`config.mk`:
```
export PLATFORM = ihp-sg13g2
export DESIGN_NAME = systolic_pe_mp
export DESIGN_NICKNAME = d
export VERILOG_FILES = /design/src/rtl/systolic_pe_mp.sv
export SDC_FILE = /design/constraint.sdc
export NUM_CORES = 1
export LEC_CHECK = 0
export BUFFER_PORTS_ARGS = -buffer_cell sg13g2_buf_4
export CORE_MARGIN = 25
export CORE_UTILIZATION = 40
export CTS_CLUSTER_DIAMETER = 100
export DETAILED_ROUTE_END_ITERATION = 8
export GPL_TIMING_DRIVEN = 0
export SYNTH_ARGS = -nofsm -noshare
export SYNTH_HDL_FRONTEND = slang
export SYNTH_SLANG_ARGS = --single-unit
```
`constraint.sdc`:
```
create_clock -name clk -period 2.55 [get_ports clk]
set_input_delay 0.1275 -clock clk [delete_from_list [all_inputs] [get_ports clk]]
set_output_delay 0.1275 -clock clk [all_outputs]
set_load 0.005 [all_outputs]
```
`src/rtl/systolic_pe_mp.sv`:
```
// Multi-precision systolic PE with a Depth-entry weight bank.
// Define SYSTOLIC_PE_SAT_EN for saturating accumulation with overflow flag.
module systolic_pe_mp #(
  parameter int BitSize       = 8,
  parameter int M_W_BitSize   = 8,
  parameter int Depth         = 4,
  parameter int Offset        = 0,
  parameter int FixedPointPos = 0
) (
  input  logic                   clk,
  input  logic                   res,
  input  logic                   in_valid,
  input  logic [1:0]             in_mode,
  input  logic                   en_l_b,
  input  logic                   in_increment,
  input  logic [BitSize-1:0]     in_a,
  input  logic [M_W_BitSize-1:0] in_b,
  input  logic [BitSize-1:0]     in_partial_sum,
  output logic                   out_valid,
  output logic [1:0]             out_mode,
  output logic                   out_increment,
  output logic [BitSize-1:0]     out_a,
  output logic [M_W_BitSize-1:0] out_b,
  output logic                   out_l_b,
  output logic [BitSize-1:0]     out_partial_sum,
  output logic                   out_overflow
);

  localparam int PW = BitSize + 8;
  localparam int SW = BitSize + 9;
  localparam int AW = (Depth > 1) ? $clog2(Depth) : 1;
  localparam logic [AW-1:0] RD_RST = AW'(Offset % Depth);
  localparam logic [AW-1:0] LAST   = AW'(Depth - 1);

  logic [7:0]         bank_q [Depth];
  logic [AW-1:0]      wr_q, wr_d, rd_q, rd_d;
  logic               valid_q, inc_q, lb_q, ovf_q;
  logic [1:0]         mode_q;
  logic [BitSize-1:0] a_q, ps_q;
  logic [M_W_BitSize-1:0] b_q;

  logic [7:0]           w;
  logic signed [PW-1:0] a_x, w4_x, w8_x, mul4, mul8, prod;
  logic signed [SW-1:0] sum;
  logic [BitSize-1:0]   red;
  logic                 ovf;

  assign w    = bank_q[rd_q];
  assign a_x  = {{8{in_a[BitSize-1]}}, in_a};
  assign w4_x = {{(PW-4){w[3]}}, w[3:0]};
  assign w8_x = {{(PW-8){w[7]}}, w};
  assign mul4 = (a_x * w4_x) >>> FixedPointPos;
  assign mul8 = (a_x * w8_x) >>> FixedPointPos;

  always_comb begin
    prod = '0;
    unique case (in_mode)
      2'd0: prod = w[0] ? a_x : -a_x;
      2'd1: begin
        if (w[1:0] == 2'b01)      prod = a_x;
        else if (w[1:0] == 2'b11) prod = -a_x;
        else                      prod = '0;
      end
      2'd2: prod = mul4;
      2'd3: prod = mul8;
    endcase
  end

  assign sum = {{9{in_partial_sum[BitSize-1]}}, in_partial_sum}
             + {prod[PW-1], prod};

`ifdef SYSTOLIC_PE_SAT_EN
  // Upper bits must all match the result sign bit to fit in BitSize.
  logic [SW-BitSize:0] hi;
  assign hi  = sum[SW-1:BitSize-1];
  assign ovf = !((&hi) || !(|hi));
  assign red = !ovf ? sum[BitSize-1:0]
             : sum[SW-1] ? {1'b1, {(BitSize-1){1'b0}}}
             : {1'b0, {(BitSize-1){1'b1}}};
`else
  assign ovf = 1'b0;
  assign red = sum[BitSize-1:0];
`endif

  always_comb begin
    wr_d = wr_q;
    rd_d = rd_q;
    if (en_l_b)
      wr_d = (wr_q == LAST) ? '0 : wr_q + 1'b1;
    if (in_valid && in_increment)
      rd_d = (rd_q == LAST) ? '0 : rd_q + 1'b1;
  end

  always_ff @(posedge clk) begin
    if (res) begin
      for (int i = 0; i < Depth; i++) bank_q[i] <= '0;
      wr_q    <= '0;
      rd_q    <= RD_RST;
      valid_q <= 1'b0;
      mode_q  <= '0;
      inc_q   <= 1'b0;
      a_q     <= '0;
      b_q     <= '0;
      lb_q    <= 1'b0;
      ps_q    <= '0;
      ovf_q   <= 1'b0;
    end else begin
      valid_q <= in_valid;
      b_q     <= in_b;
      lb_q    <= en_l_b;
      wr_q    <= wr_d;
      rd_q    <= rd_d;
      if (en_l_b) bank_q[wr_q] <= in_b[7:0];
      if (in_valid) begin
        mode_q <= in_mode;
        inc_q  <= in_increment;
        a_q    <= in_a;
        ps_q   <= red;
        ovf_q  <= ovf;
      end
    end
  end

  assign out_valid       = valid_q;
  assign out_mode        = mode_q;
  assign out_increment   = inc_q;
  assign out_a           = a_q;
  assign out_b           = b_q;
  assign out_l_b         = lb_q;
  assign out_partial_sum = ps_q;
  assign out_overflow    = ovf_q;

endmodule

```
==> impl_metrics.json, run 1 <==
{
  "status": "finished, violations left",
  "violations": "max-fanout violations, negative setup slack",
  "cellPowerDensity_mw_per_mm2": 269,
  "maxClockFrequency_mhz": 349,
  "vias": 5827,
  "finalSetupViolCount": 4,
  "worstMarginPinSlew_ns": 0.783,
  "cts_tree": "built",
  "vias_per_cell": 5.95,
  "crit_required_ns": 2.73,
  "clock_latency_ns": 0.30,
  "synth-xor-area-share": 0.102,
  "cts.clk_slew.worst_paths_ns": 0.03,
  "die_y_um": 208,
  "synth.most_common_cell": "nand2_1",
  "grt_pass1_vias": 5738,
  "synth-compound-area-share": 0.150,
  "fin_area_mm2": 0.0137,
  "max_cap_violations": 0,
  "fanout_violations": 1,
  "drive_gt1_frac": 0.151,
  "portBuffers": 49,
  "place_congestion": 0.507,
  "crit_type": "flop to flop",
  "rsz0062_at_grt": "yes",
  "synth_flop_cell": "dfrbpq_1",
  "synth_area_mm2": 0.00997,
  "synth_common_cells": "nand2_1, dfrbpq_1, xnor2_1",
  "synth_area_leaders": "dfrbpq_1, xnor2_1, nand2_1",
  "die_w_um": 208,
  "clockBufferDepth": 2,
  "routedWlPerCell_um": 25.5,
  "yosysTopAreaCellShare": 0.329,
  "avgSynthCellArea_um2": 14.2,
  "hold_viol_final": 0,
  "r2r-end": "out_partial_sum[6]",
  "peakVddDrop_uv": 6490,
  "antenna_found_initial": 0,
  "startpoint_type": "flop",
  "drc": 0,
  "globalRouteOverflowTotal": 0,
  "r2r_slack_ns": -0.31,
  "critPathArrivalTime_ns": 3.04,
  "setup_ws_ns": -0.313,
  "firstDrtPassIters": 4,
  "synth_cell_types": 36,
  "synth_mux_area_frac": 0.0706,
  "grt.total_usage": 0.0785,
  "num_antenna_cells": 0,
  "area_growth_pct": 37.1,
  "min_period_ns": 2.86,
  "cts_sinks": 67,
  "synth_comb_area_leader": "simple AND/OR/NAND/NOR gates",
  "drt_iter0_markers": 448,
  "synth_seq_cells": 67,
  "post-dp-hpwl_um": 18600,
  "setup.worst_path.end_class": "flop",
  "hold_path_end": "out_a[6]",
  "yosys.area.top_type": "dfrbpq_1",
  "final_cells": 980,
  "drv_slew": 0,
  "hp-class": "input pin to flop",
  "p_leak_nw": 768,
  "crit_fanout": 6,
  "hold_depth": 3,
  "synth_warnings": 1,
  "drt.antenna.violating_nets": 0,
  "wl_um": 25000,
  "relSlewSlack": 0.688,
  "syn-instance-count": 701,
  "fin_worst_skew_ns": 0.00771,
  "grt_max_degree": 17,
  "fp.coreArea_mm2": 0.0243,
  "ios": 61,
  "htreeDepth": 4,
  "worstRegToRegCells": 20,
  "hp-start": "in_a[6]",
  "cts_buffers": 17,
  "start_util": 0.410,
  "dpl.cell_count": 859,
  "grt_pass1_wl_um": 38100,
  "row_count": 41,
  "dieArea_mm2": 0.0432,
  "period_share": 1.12,
  "nWellTaps": 0,
  "synth-simple-area-share": 0.271,
  "ys_seq_area_frac": 0.329,
  "placed_cell_area_mm2": 0.0115,
  "cts-root-buf": "buf_8",
  "fin_nets": 1000
}
-- layer usage --
metal,routed length (um),vias up,share of wire,track usage
Metal4,1420,4,0.057,0.00310
Metal3,10300,226,0.41,0.119
Metal1,-,2952,-,-
Metal2,13200,2645,0.53,0.201
Metal5,7,-,0.00028,0
-- logic make-up after synthesis --
kind of cell	after synthesis
muxes	30
xor gates and xnor gates	70
and+or+nand+nor	305
DFF	67
other	2
AOI/OAI and AO/OA	147
buffers and inverters	80
-- through the flow --
step           worst slack, ns  setup TNS [ns]  hold WS, ns   util  power [mW]
2_1_floorplan            0.102               0        0.218      -        1.98
3_3_place_gp            -0.377          -0.780        0.283  0.459        2.16
3_5_place_dp             -1.26           -4.21        0.284  0.471        2.19
4_1_cts                 -0.248          -0.916       0.0178  0.555        3.67
5_1_grt                 -0.510           -1.88       0.0131  0.562        3.82
6_report                -0.313          -0.952       0.0306  0.562        3.68
-- cells in the final DEF (no fill, tap or decap), types with 12 or more instances in the layout --
cell type / instances
o21ai_1: 49
nor2_1: 32
mux2_1: 21
buf_8: 25
tiehi: 67
and2_1: 27
buf_4: 54
nand2_1: 90
dfrbpq_1: 66
nand3_1: 16
inv_1: 28
a221oi_1: 18
nand2_2: 13
nand2b_1: 21
nor2b_1: 35
buf_2: 19
buf_16: 24
xor2_1: 12
buf_1: 135
a21oi_1: 52
xnor2_1: 58
a22oi_1: 18
-- how the worst max path moves through the flow --
stage / cells past startpoint / from / end
after global placement: 18 / flop / out_partial_sum[7]
after global routing: 23 / flop / out_partial_sum[6]
after CTS: 21 / flop / out_partial_sum[7]
after detailed placement: 22 / flop / out_partial_sum[7]
after floorplan: 18 / flop / out_partial_sum[7]
final: 20 / flop / out_partial_sum[6]
-- power breakdown --
| part | switching (mW) | total (mW) | internal (mW) |
|---|---|---|---|
| clock network | 0.388 | 1.34 | 0.953 |
| registers | 0.0195 | 1.52 | 1.50 |
| logic | 0.397 | 0.818 | 0.421 |
-- registers in the layout, summed over array words and instances, names as in the netlist, named ones only --
| register | count |
|---|---|
| out_increment | 1 |
| bank_q | 32 |
| out_valid | 1 |
| out_b | 8 |
| out_a | 8 |
| wr_q | 2 |
| out_mode | 2 |
| rd_q | 2 |
| out_partial_sum | 8 |
| out_l_b | 1 |
-- critical path, cell delays in order (launching register included) --
cell and delay, ns:
dfrbpq_2 0.22, buf_16 0.09, buf_8 0.07, mux4_1 0.24, buf_8 0.10, buf_2 0.08
and2_1 0.08, or4_1 0.22, and3_1 0.11, a221oi_1 0.20, nand2_1 0.11, xnor2_1 0.15
a221oi_1 0.20, a221oi_1 0.14, buf_2 0.12, buf_8 0.08, o21ai_1 0.11, nand2_1 0.09
xnor2_1 0.16, a21oi_1 0.11, nor2_1 0.06
-- final cells by class --
cell class	instances	area, um2
Fill cell	1337	10700
Multi-Input combinational cell	552	5990
Sequential cell	67	3280
Timing Repair Buffer	191	2310
Clock buffer	17	749
Buffer	57	684
Tie cell	68	494
Inverter	15	81.6
Clock inverter	13	70.8
-- repair_timing --
action | in CTS | in global routing
setup buffers | 87 | 16
endpoints found under the setup margin | 6 | 5
hold buffers | 8 | 0
endpoints found under the hold margin | 18 | 0
pin swaps | 41 | 37
resized for setup | 67 | 32
(Power assumes the default switching activity.)
==> run 2, diff against run 1 <==
--- a/config.mk
+++ b/config.mk
@@ -5,6 +5,7 @@
 export SDC_FILE = /design/constraint.sdc
 export NUM_CORES = 1
 export LEC_CHECK = 0
+export ABC_AREA = 1
 export BUFFER_PORTS_ARGS = -buffer_cell sg13g2_buf_4
 export CORE_MARGIN = 25
 export CORE_UTILIZATION = 40
==> run 2 against run 1 <==
  * The flow still finishes with violations (max-fanout violations, negative setup slack)
  * Flip-flop and latch count is the same
  * Critical endpoint is now out_partial_sum[7]
  * First-iteration DRC count down 27%
  * Synthesized area shrank 1.7%
  * Clock-buffer cell count unchanged
  * Highest routed layer is now Metal4
  * Clock skew fell by 0.00091 ns
==> impl_metrics.json, run 2 <==
{
  "status": "finished, violations left",
  "violations": "max-fanout violations, negative setup slack",
  "layout_common_cells": "nand2_1, inv_1, nand3_1",
  "worstMarginPinSlew_ns": 0.455,
  "hp-start": "in_mode[0]",
  "fin_area_mm2": 0.0128,
  "row_count": 41,
  "drt_iter0_markers": 329,
  "drive_gt1_frac": 0.190,
  "portBuffers": 54,
  "ctsHoldBuffers": 0,
  "min_period_ns": 2.66,
  "synth_flop_cell": "dfrbpq_1",
  "drv_slew": 0,
  "synth_warnings": 1,
  "synth_area_leaders": "dfrbpq_1, nand2_1, nand3_1",
  "period_share": 1.04,
  "max_cap_violations": 0,
  "wl_um": 21200,
  "grt_pass1_vias": 5419,
  "relSlewSlack": 0.819,
  "ys_seq_area_frac": 0.335,
  "syn-instance-count": 787,
  "startpoint_type": "flop",
  "crit_required_ns": 2.73,
  "cts_sinks": 67,
  "p_leak_nw": 786,
  "p_int_mw": 2.79,
  "worstRegToRegCells": 29,
  "place_congestion": 0.504,
  "htreeDepth": 4,
  "setup.worst_path.end_class": "flop",
  "hold_path_end": "out_mode[0]",
  "synth_area_mm2": 0.00980,
  "drt.antenna.violating_nets": 0,
  "power_switching_mw": 0.824,
  "globalRouteOverflowTotal": 0,
  "synth_common_cells": "nand2_1, inv_1, nand3_1",
  "crit_top_cell": "nand3_1",
  "vias": 5434,
  "crit_slowest_cell": "dfrbpq_2",
  "cellPowerDensity_mw_per_mm2": 282,
  "area_growth_pct": 30.6,
  "seqPwrFrac": 0.418,
  "seqCellArea_mm2": 0.00328,
  "die_w_um": 206,
  "die_y_um": 206,
  "clock_latency_ns": 0.30,
  "post-dp-hpwl_um": 17000,
  "peakVddDrop_uv": 17900,
  "hp-class": "input pin to flop",
  "yosys.area.top_type": "dfrbpq_1",
  "cp_top_family": "simple AND/OR/NAND/NOR gates",
  "final_cells": 1020,
  "path_buf_inv": 10,
  "hold_depth": 3,
  "cts_buffers": 17,
  "avgSynthCellArea_um2": 12.4,
  "dieArea_mm2": 0.0426,
  "clkPwrFrac": 0.372,
  "power_mw": 3.61,
  "hold_viol_final": 0,
  "crit_type": "flop to flop",
  "final.fill_count": 1437,
  "grt_max_degree": 17,
  "drc": 0,
  "start_util": 0.405,
  "finalSetupViolCount": 2,
  "fin_worst_skew_ns": 0.00680,
  "max_stage_delay_ns": 0.21,
  "placed_cell_area_mm2": 0.0112,
  "r2r_slack_ns": -0.11,
  "grt.total_usage": 0.0680,
  "r2r-end": "out_partial_sum[7]",
  "antenna_found_initial": 0,
  "rsz0062_at_grt": "yes",
  "maxClockFrequency_mhz": 376,
  "crit_fanout": 8,
  "fin_nets": 1040,
  "synth_cell_types": 34,
  "regMostFlops": "bank_q",
  "cts-root-buf": "buf_8",
  "nWellTaps": 0,
  "clockBufferDepth": 2,
  "multi_input_area_mm2": 0.00568,
  "p_comb_frac": 0.210,
  "firstDrtPassIters": 5,
  "grt_pass1_wl_um": 33500,
  "final_common_cell": "nand2_1",
  "routedWlPerCell_um": 20.8,
  "critPathArrivalTime_ns": 2.84,
  "yosysTopAreaCellShare": 0.335,
  "ios": 61,
  "dpl.cell_count": 924,
  "setup_ws_ns": -0.112,
  "synth_seq_cells": 67,
  "cts.clk_slew.worst_paths_ns": 0.03,
  "largest_register_ffs": 32,
  "cts_tree": "built",
  "num_antenna_cells": 0,
  "fp.coreArea_mm2": 0.0242,
  "fanout_violations": 1,
  "synth.most_common_cell": "nand2_1",
  "swShare": 0.228,
  "vias_per_cell": 5.33
}
## run 2: cell types whose count changed after synthesis, sizes merged, moves of 32 or more
cell   delta
inv      +86
nor2     +32
nand2    +85
nand3    +70
buf      -42
## run 2: layout make-up
cell class | instances | area share
plain buffers | 21 | 0.0233
clock buffers | 17 | 0.0586
clock inverters | 13 | 0.00553
flip-flops and latches | 67 | 0.257
tie cells | 68 | 0.0386
inverters | 101 | 0.0476
repair buffers | 139 | 0.126
multi-input cells | 594 | 0.444
## run 2: worst max path at each step
stage,startpoint,end,slack (ns),cells after the start
6_report,flop,out_partial_sum[7],-0.11,29
5_1_grt,flop,out_partial_sum[7],-0.38,29
4_1_cts,flop,out_partial_sum[7],-0.13,26
3_5_place_dp,flop,out_partial_sum[7],-0.95,27
3_3_place_gp,flop,out_partial_sum[7],-0.13,24
2_1_floorplan,flop,out_partial_sum[7],0.28,24
## run 2: cell families (layout without fill, tap and decap cells)
family          after synthesis  after routing  synth area share
buf+inv                     124            291            0.0972
flops                        67             67             0.335
simple gates                386            386             0.332
other cells                   2             68           0.00148
xor+xnor                     62             62            0.0919
compound gates              146            146             0.142
## run 2: power groups by stage
stage / registers (mW) / logic, mW / clock network, mW
6_report: 1.51 / 0.759 / 1.34
5_1_grt: 1.52 / 0.844 / 1.41
4_1_cts: 1.51 / 0.732 / 1.36
3_5_place_dp: 1.52 / 0.672 / 0
3_3_place_gp: 1.52 / 0.655 / 0
2_1_floorplan: 1.52 / 0.487 / 0
## run 2: stage by stage
| stage | TNS (ns) | util | hold WS, ns | setup slack (ns) |
|---|---|---|---|---|
| final | -0.174 | 0.529 | 0.0247 | -0.112 |
| after global routing | -0.823 | 0.529 | 0.0127 | -0.384 |
| after CTS | -0.213 | 0.519 | 0.0159 | -0.127 |
| after detailed placement | -3.49 | 0.463 | 0.280 | -0.952 |
| after global placement | -0.138 | 0.457 | 0.274 | -0.128 |
| after floorplan | 0 | - | 0.225 | 0.281 |
## run 2: layer usage
| layer | GRT usage | share of wire | wire (um) |
|---|---|---|---|
| Metal3 | 0.107 | 0.41 | 8780 |
| Metal2 | 0.168 | 0.54 | 11400 |
| Metal4 | 0.00407 | 0.046 | 984 |
| Metal5 | 0 | 0 | 0 |
## run 2: what timing repair did
| action | in CTS | in global routing |
|---|---|---|
| setup buffers | 44 | 27 |
| gates resized for setup | 39 | 27 |
| pin swaps | 47 | 42 |
| setup endpoints to repair | 6 | 4 |
## run 2: tightest hold or removal path, delay by kind of cell
family	cells	cell delay (ns)
AO/OA/AOI/OAI	1	0.05
buffers and inverters	2	0.11
==> run 3, diff against run 2 <==
--- a/config.mk
+++ b/config.mk
@@ -12,6 +12,7 @@
 export CTS_CLUSTER_DIAMETER = 100
 export DETAILED_ROUTE_END_ITERATION = 8
 export GPL_TIMING_DRIVEN = 0
+export REMOVE_ABC_BUFFERS = 1
 export SYNTH_ARGS = -nofsm -noshare
 export SYNTH_HDL_FRONTEND = slang
 export SYNTH_SLANG_ARGS = --single-unit
==> run 3 against run 2 <==
  * The run still ends with max-fanout violations, negative setup slack unresolved
  * First-iteration DRC count shrank 20%
  * Critical path type unchanged
  * Hold slack lost 0.0027 ns
  * Die area is the same
  * Via count shrank 1.3%
  * Wire length grew 0.14%
  * Global-route usage is essentially flat
  * Critical path depth shrank 1
==> impl_metrics.json, run 3 (synthesis results as in run 2) <==
{
  "status": "finished, violations left",
  "violations": "max-fanout violations, negative setup slack",
  "fin_tns_setup_ns": -0.200,
  "row_count": 41,
  "max_cap_violations": 0,
  "clockBufferDepth": 2,
  "grt_pass1_vias": 5428,
  "cp_top_family": "simple AND/OR/NAND/NOR gates",
  "crit_end": "out_partial_sum[7]",
  "critPathArrivalTime_ns": 2.85,
  "grt_pass1_wl_um": 33500,
  "regMostFlops": "bank_q",
  "htreeDepth": 4,
  "cts_sinks": 67,
  "fanout_violations": 1,
  "min_period_ns": 2.67,
  "cp_num_cells": 28,
  "nWellTaps": 0,
  "hp-class": "input pin to flop",
  "seqCellArea_mm2": 0.00329,
  "cts_buffers": 17,
  "crit_slowest_cell": "dfrbpq_2",
  "crit_type": "flop to flop",
  "hold_viol_final": 0,
  "antenna_found_initial": 0,
  "num_antenna_cells": 0,
  "placed_cell_area_mm2": 0.0109,
  "drv_slew": 0,
  "cts-root-buf": "buf_8",
  "fp.coreArea_mm2": 0.0242,
  "fin_nets": 1034,
  "period_share": 1.05,
  "start_util": 0.405,
  "setup.worst_path.end_class": "flop",
  "worstRegToRegCells": 28,
  "layout_common_cells": "nand2_1, inv_1, nand3_1",
  "multi_input_area_mm2": 0.00571,
  "worstMarginPinSlew_ns": 0.423,
  "r2r_slack_ns": -0.12,
  "die_y_um": 206,
  "power_mw": 3.59,
  "portBuffers": 59,
  "final.fill_count": 1461,
  "fin_area_mm2": 0.0127,
  "place_congestion": 0.500,
  "setup_ws_ns": -0.120,
  "clock_latency_ns": 0.30,
  "drc": 0,
  "wl_metal3_um": 8930,
  "fin_worst_skew_ns": 0.00973,
  "die_w_um": 206,
  "vias": 5363,
  "dieArea_mm2": 0.0426,
  "rsz0062_at_grt": "yes",
  "startpoint_type": "flop",
  "maxClockFrequency_mhz": 375,
  "wl_um": 21200,
  "ios": 61,
  "relSlewSlack": 0.831,
  "crit_fanout": 8,
  "p_leak_nw": 784,
  "drt.antenna.violating_nets": 0,
  "routedWlPerCell_um": 20.9,
  "drt_iter0_markers": 264,
  "place_ws_ns": -0.824,
  "cts.clk_slew.worst_paths_ns": 0.03,
  "finalSetupViolCount": 2,
  "cellPowerDensity_mw_per_mm2": 283,
  "metal2_length_um": 11600,
  "grt_max_degree": 17,
  "max_stage_delay_ns": 0.21,
  "r2r-end": "out_partial_sum[7]",
  "final_common_cell": "nand2_1",
  "peakVddDrop_uv": 5130,
  "cts_tree": "built",
  "drive_gt1_frac": 0.202,
  "globalRouteOverflowTotal": 0,
  "path_buf_inv": 10,
  "firstDrtPassIters": 4,
  "crit_required_ns": 2.73,
  "hold_ws_ns": 0.0220,
  "vias_per_cell": 5.29,
  "grt.total_usage": 0.0683,
  "largest_register_ffs": 32,
  "post-dp-hpwl_um": 16600,
  "area_growth_pct": 29.5,
  "route.metal4.wl_um": 696
}
==> run 3: changes by cell type in the layout (fill, tap and decap cells not counted), moves of 2 or more <==
cell           before  now
buf_4              56   62
buf_16             22   17
nand2_1           145  140
nor2_1             46   44
nand2_2            43   48
dlygate4sd3_1       0    4
buf_1              85   73
nor2_2             21   23
==> run 3: metrics by stage <==
step	std cells	util
after detailed placement	912	0.453
after global routing	1014	0.525
after floorplan	830	-
final	1014	0.525
after global placement	889	0.446
after CTS	991	0.511
==> run 3: area by class of cell <==
| class | instances | share of cell area |
|---|---|---|
| tie cells | 68 | 0.0389 |
| flip-flops and latches | 67 | 0.259 |
| clock inverters | 13 | 0.00558 |
| repair buffers | 154 | 0.139 |
| clock buffers | 17 | 0.0591 |
| multi-input cells | 594 | 0.450 |
| inverters | 101 | 0.0475 |
==> run 3: worst min path at each step <==
stage                     startpoint            end  slack (ns)  depth (start not counted)
after floorplan                  res  out_increment        0.18                          1
after global placement       rd_q[1]           flop        0.28                          1
after detailed placement         res  out_increment        0.26                          2
after CTS                    in_a[7]       out_a[7]       0.002                          3
after global routing         in_a[7]       out_a[7]       0.005                          3
final                        in_a[7]       out_a[7]        0.02                          3
==> run 3: timing repair <==
action,in CTS,in global routing
gates resized for setup,37,31
setup buffers,46,23
endpoints found under the setup margin,5,4
hold buffers,4,0
hold endpoints to repair,4,0
pin swaps,38,34
==> run 3: report_power, final <==
part | switching, mW | total (mW) | internal (mW)
clock network | 0.387 | 1.34 | 0.953
logic | 0.411 | 0.735 | 0.324
registers | 0.0214 | 1.51 | 1.49
==> run 3: routing by layer <==
layer	track usage	part of all wire	vias to the layer above
Metal1	-	-	2961
Metal2	0.171	0.55	2310
Metal3	0.108	0.42	92
Metal4	0.00115	0.033	0
Metal5	0	0	-
==> run 3: worst min-delay path, delay by kind of cell <==
family	cells	cell delay (ns)
buffers and inverters	2	0.10
AO/OA/AOI/OAI	1	0.06
